$ cat src/rtl/data_cache_pkg.sv
//==============================================================================
// Module : data_cache_pkg
// Brief  : Shared FSM encoding, address-field widths and block helpers for data_cache.
// Rev    : 1.0  initial release
//==============================================================================
`default_nettype none

package data_cache_pkg;

    typedef enum logic [1:0] {
        ST_IDLE       = 2'd0,
        ST_WRITE_BACK = 2'd1,
        ST_MEM_READ   = 2'd2,
        ST_UPDATE     = 2'd3
    } dc_state_t;

    localparam int c_addr_w   = 8;
    localparam int c_byte_w   = 8;
    localparam int c_block_w  = 32;
    localparam int c_offset_w = 2;
    localparam int c_index_w  = 3;
    localparam int c_tag_w    = c_addr_w - c_index_w - c_offset_w;

    function automatic logic [c_byte_w-1:0] get_byte(
        input logic [c_block_w-1:0]  blk,
        input logic [c_offset_w-1:0] off
    );
        return blk[{off, 3'b000} +: c_byte_w];
    endfunction

endpackage

`default_nettype wire

$ cat src/rtl/dcache_line_store.sv
//==============================================================================
// Module : dcache_line_store
// Brief  : Valid/dirty/tag/data arrays with a byte-write port and a block-fill port.
// Rev    : 1.0  initial release
//==============================================================================
`default_nettype none

module dcache_line_store
    import data_cache_pkg::*;
#(
    parameter int INDEX_W  = c_index_w,
    parameter int OFFSET_W = c_offset_w,
    parameter int TAG_W    = c_tag_w,
    parameter int BLOCK_W  = c_block_w
) (
    input  logic                CLK,
    input  logic                RESET,
    input  logic [INDEX_W-1:0]  index,
    output logic                valid,
    output logic                dirty,
    output logic [TAG_W-1:0]    tag,
    output logic [BLOCK_W-1:0]  data,
    input  logic                byte_we,
    input  logic [OFFSET_W-1:0] byte_off,
    input  logic [7:0]          byte_data,
    input  logic                fill_we,
    input  logic [TAG_W-1:0]    fill_tag,
    input  logic [BLOCK_W-1:0]  fill_data
);

    localparam int c_lines = 1 << INDEX_W;

    logic               r_valid [c_lines];
    logic               r_dirty [c_lines];
    logic [TAG_W-1:0]   r_tag   [c_lines];
    logic [BLOCK_W-1:0] r_data  [c_lines];

    assign valid = r_valid[index];
    assign dirty = r_dirty[index];
    assign tag   = r_tag[index];
    assign data  = r_data[index];

    always_ff @(posedge CLK) begin
        if (RESET) begin
            for (int i = 0; i < c_lines; i++) begin
                r_valid[i] <= 1'b0;
                r_dirty[i] <= 1'b0;
                r_tag[i]   <= '0;
                r_data[i]  <= '0;
            end
        end else if (fill_we) begin
            r_valid[index] <= 1'b1;
            r_dirty[index] <= 1'b0;
            r_tag[index]   <= fill_tag;
            r_data[index]  <= fill_data;
        end else if (byte_we) begin
            r_data[index][{byte_off, 3'b000} +: 8] <= byte_data;
            r_dirty[index]                         <= 1'b1;
        end
    end

endmodule

`default_nettype wire

$ cat src/rtl/data_cache.sv
//==============================================================================
// Module : data_cache
// Brief  : Direct-mapped write-back, write-allocate data cache with block memory port.
// Rev    : 1.0  initial release
//==============================================================================
`default_nettype none

module data_cache
    import data_cache_pkg::*;
#(
    parameter int INDEX_W  = c_index_w,
    parameter int OFFSET_W = c_offset_w,
    parameter int TAG_W    = c_addr_w - INDEX_W - OFFSET_W
) (
    input  logic                           CLK,
    input  logic                           RESET,
    input  logic                           READ,
    input  logic                           WRITE,
    input  logic [c_addr_w-1:0]            ADDRESS,
    input  logic [c_byte_w-1:0]            WRITEDATA,
    output logic [c_byte_w-1:0]            READDATA,
    output logic                           BUSYWAIT,
    output logic                           mem_read,
    output logic                           mem_write,
    output logic [c_addr_w-OFFSET_W-1:0]   mem_address,
    output logic [c_block_w-1:0]           mem_writedata,
    input  logic [c_block_w-1:0]           mem_readdata,
    input  logic                           mem_busywait
);

    dc_state_t r_state;
    dc_state_t w_next_state;

    logic [TAG_W-1:0]     w_tag;
    logic [INDEX_W-1:0]   w_idx;
    logic [OFFSET_W-1:0]  w_off;
    logic                 w_line_valid;
    logic                 w_line_dirty;
    logic [TAG_W-1:0]     w_line_tag;
    logic [c_block_w-1:0] w_line_data;
    logic                 w_idle;
    logic                 w_req;
    logic                 w_hit;
    logic                 w_byte_we;
    logic                 w_fill_we;

    assign w_tag = ADDRESS[c_addr_w-1 -: TAG_W];
    assign w_idx = ADDRESS[OFFSET_W +: INDEX_W];
    assign w_off = ADDRESS[OFFSET_W-1:0];

    assign w_idle = (r_state == ST_IDLE);
    assign w_req  = READ | WRITE;
    // Hits only count in IDLE so a line being refilled never answers early.
    assign w_hit  = w_idle & w_line_valid & (w_line_tag == w_tag);

    assign BUSYWAIT  = (w_req & ~w_hit) | ~w_idle;
    assign READDATA  = get_byte(w_line_data, w_off);
    assign w_byte_we = w_hit & WRITE;
    assign w_fill_we = (r_state == ST_UPDATE);

    dcache_line_store #(
        .INDEX_W  (INDEX_W),
        .OFFSET_W (OFFSET_W),
        .TAG_W    (TAG_W),
        .BLOCK_W  (c_block_w)
    ) u_lines (
        .CLK       (CLK),
        .RESET     (RESET),
        .index     (w_idx),
        .valid     (w_line_valid),
        .dirty     (w_line_dirty),
        .tag       (w_line_tag),
        .data      (w_line_data),
        .byte_we   (w_byte_we),
        .byte_off  (w_off),
        .byte_data (WRITEDATA),
        .fill_we   (w_fill_we),
        .fill_tag  (w_tag),
        .fill_data (mem_readdata)
    );

    always_ff @(posedge CLK) begin
        if (RESET) begin
            r_state <= ST_IDLE;
        end else begin
            r_state <= w_next_state;
        end
    end

    always_comb begin
        w_next_state  = r_state;
        mem_read      = 1'b0;
        mem_write     = 1'b0;
        mem_address   = '0;
        mem_writedata = '0;
        case (r_state)
            ST_IDLE: begin
                if (w_req && !w_hit) begin
                    w_next_state = w_line_dirty ? ST_WRITE_BACK : ST_MEM_READ;
                end
            end
            ST_WRITE_BACK: begin
                mem_write     = 1'b1;
                mem_address   = {w_line_tag, w_idx};
                mem_writedata = w_line_data;
                if (!mem_busywait) begin
                    w_next_state = ST_MEM_READ;
                end
            end
            ST_MEM_READ: begin
                mem_read    = 1'b1;
                mem_address = {w_tag, w_idx};
                if (!mem_busywait) begin
                    w_next_state = ST_UPDATE;
                end
            end
            ST_UPDATE: begin
                w_next_state = ST_IDLE;
            end
            default: begin
                w_next_state = ST_IDLE;
            end
        endcase
    end

endmodule

`default_nettype wire

$ cat config.mk
export PLATFORM = ihp-sg13g2
export DESIGN_NAME = data_cache
export DESIGN_NICKNAME = d
export VERILOG_FILES = /design/src/rtl/data_cache_pkg.sv /design/src/rtl/dcache_line_store.sv /design/src/rtl/data_cache.sv
export SDC_FILE = /design/constraint.sdc
export NUM_CORES = 1
export LEC_CHECK = 0
export CORE_ASPECT_RATIO = 1.1
export CORE_MARGIN = 22
export CORE_UTILIZATION = 61
export DETAILED_ROUTE_END_ITERATION = 10
export DONT_BUFFER_PORTS = 1
export PLACE_DENSITY = 0.81
export REMOVE_ABC_BUFFERS = 1
export SLEW_MARGIN = 40
export SYNTH_ARGS = -nofsm -noshare
export SYNTH_HDL_FRONTEND = slang
export SYNTH_SLANG_ARGS = --single-unit
$ cat constraint.sdc
create_clock -name CLK -period 2.25 [get_ports CLK]
set_input_delay 0.225 -clock CLK [delete_from_list [all_inputs] [get_ports CLK]]
set_output_delay 0.225 -clock CLK [all_outputs]
set_load 0.01 [all_outputs]
==> results of run 1 <==
## per-layer routing
layer   track usage  vias to the layer above  wire length (um)
Metal4       0.0143                       23              6170
Metal2        0.332                     6326             32700
Metal3        0.212                      833             30900
Metal1            -                     6196                 -
Metal5     0.000729                        -               234
## area by class of cell
class,count,share of cell area
sequential,298,0.463
multi-input combinational,1037,0.361
tie,298,0.0686
clock buffer,50,0.0658
timing repair buffer,149,0.0390
inverter,13,0.00225
## cell families after synthesis
family	after synthesis	share of synthesized area
other	1	0.000262
and+or+nand+nor	330	0.111
AOI/OAI and AO/OA	651	0.255
buffers and inverters	160	0.0625
xor gates and xnor gates	3	0.00157
muxes	53	0.0433
DFF	298	0.527
## through the flow
| step | setup WS [ns] | hold slack [ns] | std cells | power, mW |
|---|---|---|---|---|
| 2_1_floorplan | -0.266 | 0.266 | 1646 | 7.58 |
| 3_3_place_gp | 0.170 | 0.276 | 1795 | 7.76 |
| 3_5_place_dp | 0.0942 | 0.281 | 1795 | 7.77 |
| 4_1_cts | 0.231 | 0.0168 | 1845 | 12.2 |
| 5_1_grt | 0.0910 | 0.0186 | 1845 | 12.5 |
| 6_report | 0.181 | 0.00215 | 1845 | 12.3 |
## cell usage in the layout, fill, tap and decap left out, types with 2 or more instances in the layout
| cell type | n |
|---|---|
| or4_1 | 8 |
| nand2_1 | 47 |
| dfrbpq_1 | 298 |
| nand2b_1 | 7 |
| nor3_2 | 2 |
| nand4_1 | 54 |
| and3_1 | 2 |
| o21ai_1 | 85 |
| a21oi_1 | 198 |
| nand3_1 | 68 |
| nor2b_2 | 2 |
| buf_4 | 7 |
| nor3_1 | 25 |
| tiehi | 298 |
| buf_16 | 41 |
| buf_1 | 113 |
| mux2_1 | 41 |
| a21o_1 | 194 |
| buf_8 | 12 |
| mux4_1 | 12 |
| a22oi_1 | 136 |
| nand3b_1 | 8 |
| xnor2_1 | 2 |
| and2_1 | 43 |
| a221oi_1 | 8 |
| a21oi_2 | 30 |
| inv_1 | 13 |
| buf_2 | 26 |
| or2_1 | 4 |
| nor2_1 | 28 |
| nor2b_1 | 28 |
## state kept, by name (all words and copies together) (netlist names)
register	cells
u_lines.r_data	256
r_state	2
u_lines.r_valid	8
u_lines.r_dirty	8
u_lines.r_tag	24
## final timing paths
path / from / to / slack, ns / depth (start not counted)
max: u_lines.r_tag[4][0]$_SDFFCE_PN0P_ / u_lines.r_data[5][18]$_SDFFCE_PN0P_ / 0.18 / 10
min: RESET / r_state[0]$_SDFFE_PP0P_ / 0.002 / 1
max reg2reg: u_lines.r_tag[4][0]$_SDFFCE_PN0P_ / u_lines.r_data[5][18]$_SDFFCE_PN0P_ / 0.18 / 10
min reg2reg: u_lines.r_data[0][3]$_SDFFCE_PN0P_ / u_lines.r_data[0][3]$_SDFFCE_PN0P_ / 0.29 / 2
## power groups by stage
| stage | sequential, mW | combinational, mW | clock, mW |
|---|---|---|---|
| 2_1_floorplan | 7.31 | 0.265 | 0 |
| 5_1_grt | 7.26 | 0.515 | 4.68 |
| 6_report | 7.26 | 0.479 | 4.52 |
| 4_1_cts | 7.26 | 0.456 | 4.50 |
| 3_3_place_gp | 7.32 | 0.448 | 0 |
| 3_5_place_dp | 7.32 | 0.454 | 0 |
==> impl_summary.log, run 1 <==
INFO  metric critical_path_buf_inv_count = 3
INFO  metric syn_inst_count = about 1500
INFO  metric detailroute.via_count = about 13000
INFO  metric total_power_divided_by_cell_area = 389 mW/mm2
INFO  metric rsz0062_at_grt = no
INFO  metric cts_resized = 0
INFO  metric timing.hold.worst.class = input pin to flip-flop
INFO  metric final_antenna_net_count = 0
INFO  metric coreArea = around 0.045 mm2
INFO  metric sw_frac_of_total = 0.161
INFO  metric cts.clk_slew.worst_paths = 0.03 ns
INFO  metric clock_power_share = 0.369
INFO  metric critical_path.startpoint_type = flip-flop
INFO  metric insertedDiodeCount = 0
INFO  metric netSwitchingPower = roughly 2 mW
INFO  metric tap_cells = 0
INFO  metric max-vdd-ir-drop = between 0.01 and 0.015 V
INFO  metric cts_tree = done
INFO  metric synthDistinctLibCells = 36
INFO  metric post-route-drc-count = 0
INFO  metric synth_largest_type_area_fraction = 0.527
INFO  metric synth.yosys.seq_area_share = 0.527
INFO  metric synth.top_cells.by_area = dfrbpq_1 53%, a21o_1 8.9%, a21oi_1 6.5%
INFO  metric hold_buffers = 0
INFO  metric post_drt_via_cell_ratio = about 7.3
INFO  metric status = finished clean
INFO  metric sequentialPowerShare = 0.592
INFO  metric worst_ep_required_time = around 2.4 ns
INFO  metric max_fanout_violation_count = 0
INFO  metric gr-usage-all-layers = 0.136
INFO  metric clkLatencyLatePin = just over 0.3 ns
INFO  metric cts-htree-levels = 3
INFO  metric grt_remaining_overflow = 0
INFO  metric timing_worst_slew_pin_value = around 0.55 ns
INFO  metric pwr-share-comb = 0.039
INFO  metric wl_per_cell = between 30 and 40 um
INFO  metric drt_wirelength = 70000 um
INFO  metric proportion_of_layout_cells_with_a_drive_suffix_above_1 = 0.0667
INFO  metric layout_worst_path_cycle_share = 0.920
INFO  metric globalplace.congestion = around 0.54
INFO  metric die_y = 268 um
INFO  metric classification_of_the_worst_setup_path = flip-flop to flip-flop
INFO  metric static-leakage-power = between 900 and 1000 nW
INFO  metric syn-mean-instance-area = between 15 and 20 um2
INFO  metric cp_cell_sequence = mux2_1, a21o_1, a221oi_1, xnor2_1, buf_2, buf_2, buf_1, nor3_1, a21oi_2, a21o_1
INFO  metric fin_nets = 1897
INFO  metric placed_area = 0.0294 mm2
INFO  metric synth_seq_cells = just under 300
INFO  metric final_hold_violating_endpoints = 0
INFO  metric setup-tns-final = 0 ns
INFO  metric first_pass_iters = 5
INFO  metric critical-path-slowest-cell = a221oi_1
INFO  metric io_pins = between 100 and 150
INFO  metric initial_utilization = 0.623
INFO  metric intPower = 10.3 mW
INFO  metric area_growth_syn_to_layout = 13.7%
INFO  metric critical_path.max_fanout = 8
INFO  metric cts.sinks = a little under 300
INFO  metric area.sequential = ~0.015 mm2
INFO  metric grt_max_degree = 62
INFO  metric final_max_slew_violation_count = 0
INFO  metric final_design_area_no_fill = between 0.03 and 0.04 mm2
INFO  metric dp.final_hpwl = around 51000 um
INFO  metric cpPeakStageDelay = ~0.30 ns
INFO  metric tritoncts.num_buffers = 47
INFO  metric multi_input_area = roughly 0.011 mm2
INFO  metric yosys.cell_count.top_type = dfrbpq_1
INFO  metric relSlewSlack = 0.781
INFO  metric die_width = 247 um
INFO  metric fmax = 0.483 GHz
INFO  metric yosys_warnings = 1
INFO  metric layout.filler_cells = a little over 2000
INFO  metric cpLargestDelayFamily = compound AO/OA/AOI/OAI gates
INFO  metric synth_common_cells = 298 x dfrbpq_1, 198 x a21oi_1, 194 x a21o_1
INFO  metric dieArea = approximately 0.066 mm2
INFO  metric timing.critical_path.to_type = flip-flop
INFO  metric yosys.area.top_type = dfrbpq_1
INFO  metric finalCriticalPeriod = just over 2 ns
INFO  metric cts_max_path_buffers = 3
INFO  metric grt_first_pass_wirelength = 102000 um
INFO  metric detailedRoute.firstIterationViolations = approximately 1100
INFO  metric worst-endpoint-arrival = between 2 and 2.5 ns
INFO  metric final.setup_skew = 0.0167 ns
INFO  metric port-buffer-count = 0
INFO  metric std_cell_rows = just under 60
INFO  metric synthesis.area = ~0.028 mm2
INFO  metric setup_violations = 0
INFO  metric synth-main-ff-cell = dfrbpq_1
INFO  metric final_core_utilization = 0.708
INFO  metric first_global_vias = ~13000
INFO  metric initial_antenna_violation_count = 0
INFO  metric post-cts-setup-buffers = 0
INFO  metric maxCapViolCount = 0
INFO  metric clock_tree.root_cell = buf_8
Power figures use the tool's default switching activity.
==> run 2, diff against run 1 <==
HOLD_SLACK_MARGIN = 0.15   (was unset)
==> run 2 against run 1 <==
  * Clock skew shrank 0.0027 ns
  * Total power grew 0.15%
  * Sequential share of layout area shrank 0.22 points
  * Core utilization grew 0.33 points
  * Hold slack gained 0.19 ns
  * First-iteration DRC count grew 6.5%
  * Critical path depth shrank 1
  * Non-clock buffer count grew 13
  * Via count grew 0.25%
  * Register-to-register slack gained 0.02 ns
  * Fmax grew 0.83%
  * Critical endpoint is now u_lines.r_data[0][14]$_SDFFCE_PN0P_
  * Largest cell class unchanged
==> impl_summary.log, run 2 (same netlist as run 1, synthesis figures left out) <==
INFO  metric dp.final_hpwl = just over 50000 um
INFO  metric cts_resized = 0
INFO  metric relSlewSlack = 0.775
INFO  metric first_pass_iters = 5
INFO  metric timing_worst_slew_pin_value = around 0.56 ns
INFO  metric classification_of_the_worst_setup_path = flip-flop to flip-flop
INFO  metric tritoncts.num_buffers = 47
INFO  metric cts.clk_slew.worst_paths = ~0.03 ns
INFO  metric layout_worst_path_cycle_share = 0.912
INFO  metric largest_register_ff_count = between 200 and 300
INFO  metric post-place-ws = 0.0942 ns
INFO  metric die_width = roughly 250 um
INFO  metric post_drt_via_cell_ratio = roughly 7.2
INFO  metric fmax = ~0.5 GHz
INFO  metric final_antenna_net_count = 0
INFO  metric clock_tree.root_cell = buf_8
INFO  metric grt_util_metal4 = 0.0148
INFO  metric insertedDiodeCount = 0
INFO  metric io_pins = 102
INFO  metric rsz0062_at_grt = no
INFO  metric drt_wirelength = 70600 um
INFO  metric r2r.worst_path.cells = 9
INFO  metric largestRegisters = u_lines.r_data x256, u_lines.r_tag x24
INFO  metric globalplace.congestion = between 0.5 and 0.6
INFO  metric maxCapViolCount = 0
INFO  metric max_flop_register = u_lines.r_data
INFO  metric layoutNonFillerInstCount = roughly 1900
INFO  metric critical_path.startpoint_type = flip-flop
INFO  metric worst-endpoint-arrival = between 2 and 2.5 ns
INFO  metric static-leakage-power = about 990 nW
INFO  metric finalCriticalPeriod = between 2 and 2.5 ns
INFO  metric final_hold_violating_endpoints = 0
INFO  metric max-vdd-ir-drop = 0.0106 V
INFO  metric dieArea = roughly 0.066 mm2
INFO  metric final_max_slew_violation_count = 0
INFO  metric port-buffer-count = 0
INFO  metric die_y = between 200 and 300 um
INFO  metric placed_area = between 0.02 and 0.03 mm2
INFO  metric last_element_of_the_critical_path = u_lines.r_data[0][14]$_SDFFCE_PN0P_
INFO  metric coreArea = 0.0445 mm2
INFO  metric grt_remaining_overflow = 0
INFO  metric gr-usage-all-layers = 0.137
INFO  metric post_layout_total_power = between 10 and 15 mW
INFO  metric global_route.usage.metal3 = 0.215
INFO  metric grt_max_degree = 42
INFO  metric final_hold_slack = 0.196 ns
INFO  metric cts-htree-levels = 3
INFO  metric routed-wl-metal4 = about 5800 um
INFO  metric clkLatencyLatePin = 0.31 ns
INFO  metric detailedRoute.firstIterationViolations = 1196
INFO  metric critical_path.max_fanout = 8
INFO  metric placedCellCount = between 1500 and 2000
INFO  metric r2r-end = u_lines.r_data[0][14]$_SDFFCE_PN0P_
INFO  metric max_fanout_violation_count = 0
INFO  metric grt_most_used_layer = Metal2
INFO  metric status = finished clean
INFO  metric cts_max_path_buffers = 3
INFO  metric wl_per_cell = about 38 um
INFO  metric initial_utilization = 0.623
INFO  metric timing.critical_path.to_type = flip-flop
INFO  metric total_power_divided_by_cell_area = a little under 400 mW/mm2
INFO  metric hold_buffers = 6
INFO  metric reg2reg_slack = around 0.2 ns
INFO  metric tap_cells = 0
INFO  metric post-cts-setup-buffers = 0
INFO  metric wirelength_metal2 = 33200 um
INFO  metric final_design_area_no_fill = between 0.03 and 0.04 mm2
INFO  metric critical_path.reg2reg.startpoint = u_lines.r_tag[0][0]$_SDFFCE_PN0P_
INFO  metric initial_antenna_violation_count = 0
INFO  metric area_growth_syn_to_layout = 14.2%
INFO  metric gr-usage-metal2 = 0.331
INFO  metric final.setup_skew = between 0.01 and 0.015 ns
INFO  metric metal3_wirelength = ~31000 um
INFO  metric mostFrequentLayoutCells = 298 x dfrbpq_1, 298 x tiehi, 198 x a21oi_1
INFO  metric grt_first_pass_wirelength = approximately 100000 um
INFO  metric setup_ws = 0.198 ns
INFO  metric cts_tree = done
INFO  metric std_cell_rows = between 50 and 60
INFO  metric setup_violations = 0
INFO  metric post-route-drc-count = 0
INFO  metric fin_nets = between 1500 and 2000
INFO  metric worst_ep_required_time = 2.44 ns
INFO  metric detailroute.via_count = 13400
INFO  metric cts.sinks = 298
INFO  metric first_global_vias = 13100
INFO  metric timing.hold.worst.class = input pin to flip-flop
INFO  metric proportion_of_layout_cells_with_a_drive_suffix_above_1 = 0.0662
INFO  metric crit_start = u_lines.r_tag[0][0]$_SDFFCE_PN0P_
run 2: changes by cell type in the layout (fill, tap and decap cells not counted), sizes merged:
cell,before,now
dlygate4sd3,0,6
buf,199,206
run 2: per-layer routing:
layer / vias up / part of all wire
Metal5: - / 0.0029
Metal4: 18 / 0.082
Metal3: 774 / 0.44
Metal2: 6404 / 0.47
Metal1: 6216 / -
run 2: metrics by stage:
stage / utilization / TNS, ns
floorplan: - / -33.78
global placement: 0.661 / 0
detailed placement: 0.661 / 0
CTS: 0.710 / 0
global route: 0.711 / 0
finish: 0.711 / 0
run 2: how the worst min path moves through the flow:
stage                                                   from                                  to  slack [ns]  cells after the start
final                                        mem_readdata[8]  u_lines.r_data[7][8]$_SDFFCE_PN0P_        0.20                      3
after global routing                         mem_readdata[8]  u_lines.r_data[1][8]$_SDFFCE_PN0P_        0.17                      3
after CTS                                    mem_readdata[8]  u_lines.r_data[7][8]$_SDFFCE_PN0P_        0.17                      3
after detailed placement  u_lines.r_data[0][3]$_SDFFCE_PN0P_  u_lines.r_data[0][3]$_SDFFCE_PN0P_        0.28                      2
after global placement    u_lines.r_data[2][4]$_SDFFCE_PN0P_  u_lines.r_data[2][4]$_SDFFCE_PN0P_        0.28                      2
after floorplan           u_lines.r_data[0][3]$_SDFFCE_PN0P_  u_lines.r_data[0][3]$_SDFFCE_PN0P_        0.27                      2
run 2: where the power goes:
part           total (mW)  internal (mW)  switching, mW
Clock                4.52           2.93           1.59
Sequential           7.26           7.24         0.0186
Combinational       0.501          0.125          0.375
Total                12.3           10.3           1.98
run 2: layout make-up:
class                      count  area (um2)
sequential                   298       14600
multi-input combinational   1037       11400
tie                          298        2160
timing repair buffer         162        1380
fill                        2023       12900
inverter                      13        70.8
clock buffer                  50        2070
run 2: critical path, cell delays in order, from the launching register on:
cell and delay [ns]:
dfrbpq_1 0.18, mux2_1 0.11, a21o_1 0.12, a221oi_1 0.29, xor2_1 0.37, buf_2 0.22
nand4_1 0.19, buf_1 0.23, a21oi_1 0.14, a21o_1 0.10
==> run 3, diff against run 2 <==
BUFFER_PORTS_ARGS = -buffer_cell sg13g2_buf_4   (was unset)
DONT_BUFFER_PORTS = unset   (was 1)
PLACE_DENSITY = 0.84   (was 0.81)
RECOVER_POWER = 100   (was unset)
==> run 3 against run 2 <==
  * Final cell count increased by 7.8%
  * Final area up 5.2%
  * Sequential power barely moved
  * Total power grew 0.72%
  * Die area unchanged
  * Non-clock buffer count rose by 144
  * Core utilization up 3.7 points
  * Via count increased by 6.2%
  * First-iteration DRC count up 11%
  * Global-route usage up 0.27 points
  * Register-to-register slack lost 0.10 ns
  * Critical endpoint is now u_lines.r_data[4][13]$_SDFFCE_PN0P_
==> impl_summary.log, run 3 (same netlist as run 1, synthesis figures left out) <==
INFO  metric status = finished clean
INFO  metric rsz0062_at_grt = no
INFO  metric io_pins = 102
INFO  metric crit_start = RESET
INFO  metric cts.sinks = around 300
INFO  metric max_fanout_violation_count = 0
INFO  metric initial_antenna_violation_count = 0
INFO  metric tritoncts.num_buffers = 47
INFO  metric final_antenna_net_count = 0
INFO  metric cts.clk_slew.worst_paths = ~0.030 ns
INFO  metric final_max_slew_violation_count = 0
INFO  metric final_hold_violating_endpoints = 0
INFO  metric layout_worst_path_cycle_share = 0.958
INFO  metric globalplace.congestion = 0.547
INFO  metric worst-endpoint-arrival = 2.34 ns
INFO  metric worst_ep_required_time = 2.44 ns
INFO  metric final.setup_skew = about 0.0075 ns
INFO  metric die_y = about 270 um
INFO  metric timing.hold.worst.class = input pin to flip-flop
INFO  metric grt_max_degree = 9
INFO  metric dieArea = around 0.066 mm2
INFO  metric grt_remaining_overflow = 0
INFO  metric insertedDiodeCount = 0
INFO  metric area_growth_syn_to_layout = 20.2%
INFO  metric relSlewSlack = 0.778
INFO  metric final_core_utilization = 0.748
INFO  metric critical_path.max_fanout = 8
INFO  metric timing.critical_path.to_type = flip-flop
INFO  metric cpMostUsedCell = buf_1
INFO  metric worstSetupPathDepth = 9
INFO  metric intPower = just over 10 mW
INFO  metric max_flop_register = u_lines.r_data
INFO  metric clock_power_share = 0.364
INFO  metric fmax = between 0.4 and 0.5 GHz
INFO  metric dp.final_hpwl = between 50000 and 60000 um
INFO  metric largest_register_ff_count = between 200 and 300
INFO  metric max-vdd-ir-drop = approximately 0.0077 V
INFO  metric port-buffer-count = 101
INFO  metric post-route-drc-count = 0
INFO  metric final_design_area_no_fill = between 0.03 and 0.04 mm2
INFO  metric cts_max_path_buffers = 3
INFO  metric clock_tree.root_cell = buf_8
INFO  metric r2r-end = u_lines.r_data[3][24]$_SDFFCE_PN0P_
INFO  metric clkLatencyLatePin = about 0.31 ns
INFO  metric cts_tree = done
INFO  metric sequentialPowerShare = 0.587
INFO  metric setup_violations = 0
INFO  metric gr-usage-all-layers = 0.140
INFO  metric tap_cells = 0
INFO  metric timing_worst_slew_pin_value = 0.557 ns
INFO  metric reg2reg_slack = approximately 0.094 ns
INFO  metric mostFrequentLayoutCells = 298 x dfrbpq_1, 298 x tiehi, 203 x a21oi_1
INFO  metric total_power_divided_by_cell_area = roughly 370 mW/mm2
INFO  metric coreArea = around 0.045 mm2
INFO  metric netSwitchingPower = between 2 and 2.5 mW
INFO  metric layoutNonFillerInstCount = between 2000 and 2500
INFO  metric critical-path-slowest-cell = dlygate4sd3_1
INFO  metric pwr-share-comb = 0.049
INFO  metric wl_per_cell = 35.8 um
INFO  metric cp_cell_sequence = dlygate4sd3_1, buf_1, nor2_1, buf_1, buf_1, buf_1, nand2_1, a21oi_1, a21o_1
INFO  metric post_drt_via_cell_ratio = 7.11
INFO  metric cpLargestDelayFamily = buffers and inverters
INFO  metric sw_frac_of_total = 0.163
INFO  metric placedCellCount = just under 2000
INFO  metric cpPeakStageDelay = 0.36 ns
INFO  metric critical_path_buf_inv_count = 5
INFO  metric fin_nets = about 2100
INFO  metric detailedRoute.firstIterationViolations = between 1000 and 1500
INFO  metric largestRegisters = u_lines.r_data x256, u_lines.r_tag x24
INFO  metric first_global_vias = between 10000 and 15000
INFO  metric finalCriticalPeriod = roughly 2.2 ns
INFO  metric proportion_of_layout_cells_with_a_drive_suffix_above_1 = 0.102
INFO  metric detailroute.via_count = ~14000
INFO  metric drt_wirelength = 71700 um
INFO  metric std_cell_rows = 58
INFO  metric static-leakage-power = 918 nW
INFO  metric classification_of_the_worst_setup_path = input pin to flip-flop
INFO  metric initial_utilization = 0.623
INFO  metric layout.filler_cells = roughly 1900
INFO  metric cts-htree-levels = 3
INFO  metric first_pass_iters = 5
INFO  metric critical_path.reg2reg.startpoint = u_lines.r_tag[4][0]$_SDFFCE_PN0P_
INFO  metric placed_area = about 0.031 mm2
INFO  metric die_width = between 200 and 250 um
INFO  metric last_element_of_the_critical_path = u_lines.r_data[4][13]$_SDFFCE_PN0P_
INFO  metric critical_path.startpoint_type = input pin
INFO  metric r2r.worst_path.cells = 10
INFO  metric grt_first_pass_wirelength = around 110000 um
INFO  metric maxCapViolCount = 0
-- run 3: final cells by class --
type | count | area, um2 | area share
flip-flops and latches | 298 | 14600 | 0.438
clock buffers | 50 | 2070 | 0.0622
inverters | 13 | 70.8 | 0.00212
repair buffers | 306 | 3060 | 0.0920
tie cells | 298 | 2160 | 0.0649
multi-input cells | 1037 | 11300 | 0.340
-- run 3: tightest hold or removal path, cell delays in order --
cell	delay, ns
buf_4	0.06
o21ai_1	0.09
a21oi_1	0.07
-- run 3: repair_timing --
action                                 CTS  global route
hold buffers                             1             0
endpoints found under the hold margin    1             0
setup buffers                            0             5
setup endpoints to repair                0            12
gates resized for setup                  0             2
-- run 3: worst min-delay path by stage --
stage	cells after the start	startpoint	endpoint
detailed placement	2	u_lines.r_data[5][6]$_SDFFCE_PN0P_	u_lines.r_data[5][6]$_SDFFCE_PN0P_
global route	3	mem_busywait	r_state[0]$_SDFFE_PP0P_
floorplan	2	u_lines.r_data[0][3]$_SDFFCE_PN0P_	u_lines.r_data[0][3]$_SDFFCE_PN0P_
global placement	2	u_lines.r_data[2][2]$_SDFFCE_PN0P_	u_lines.r_data[2][2]$_SDFFCE_PN0P_
finish	3	mem_busywait	r_state[0]$_SDFFE_PP0P_
CTS	3	mem_busywait	r_state[0]$_SDFFE_PP0P_
-- run 3: through the flow --
| step | total power, mW | hold slack, ns | TNS (ns) | setup slack, ns |
|---|---|---|---|---|
| after floorplan | 7.58 | 0.266 | -33.78 | -0.266 |
| after global placement | 7.90 | 0.276 | 0 | 0.0625 |
| after detailed placement | 7.91 | 0.281 | 0 | 0.0195 |
| after CTS | 12.3 | 0.166 | 0 | 0.00273 |
| after global routing | 12.6 | 0.173 | 0 | 0.00871 |
| final | 12.4 | 0.191 | 0 | 0.0941 |
-- run 3: power groups by stage --
stage / Sequential, mW / Combinational [mW] / Clock, mW
after floorplan: 7.31 / 0.265 / 0
after global placement: 7.32 / 0.582 / 0
after detailed placement: 7.32 / 0.593 / 0
after CTS: 7.26 / 0.599 / 4.48
after global routing: 7.26 / 0.653 / 4.65
final: 7.26 / 0.611 / 4.50
-- run 3: routing by layer --
metal / up-vias / GRT usage / wire [um]
Metal3: 918 / 0.209 / 30100
Metal2: 6785 / 0.348 / 34300
Metal1: 6510 / - / -
Metal5: - / 0.000625 / 258
Metal4: 25 / 0.0173 / 6990
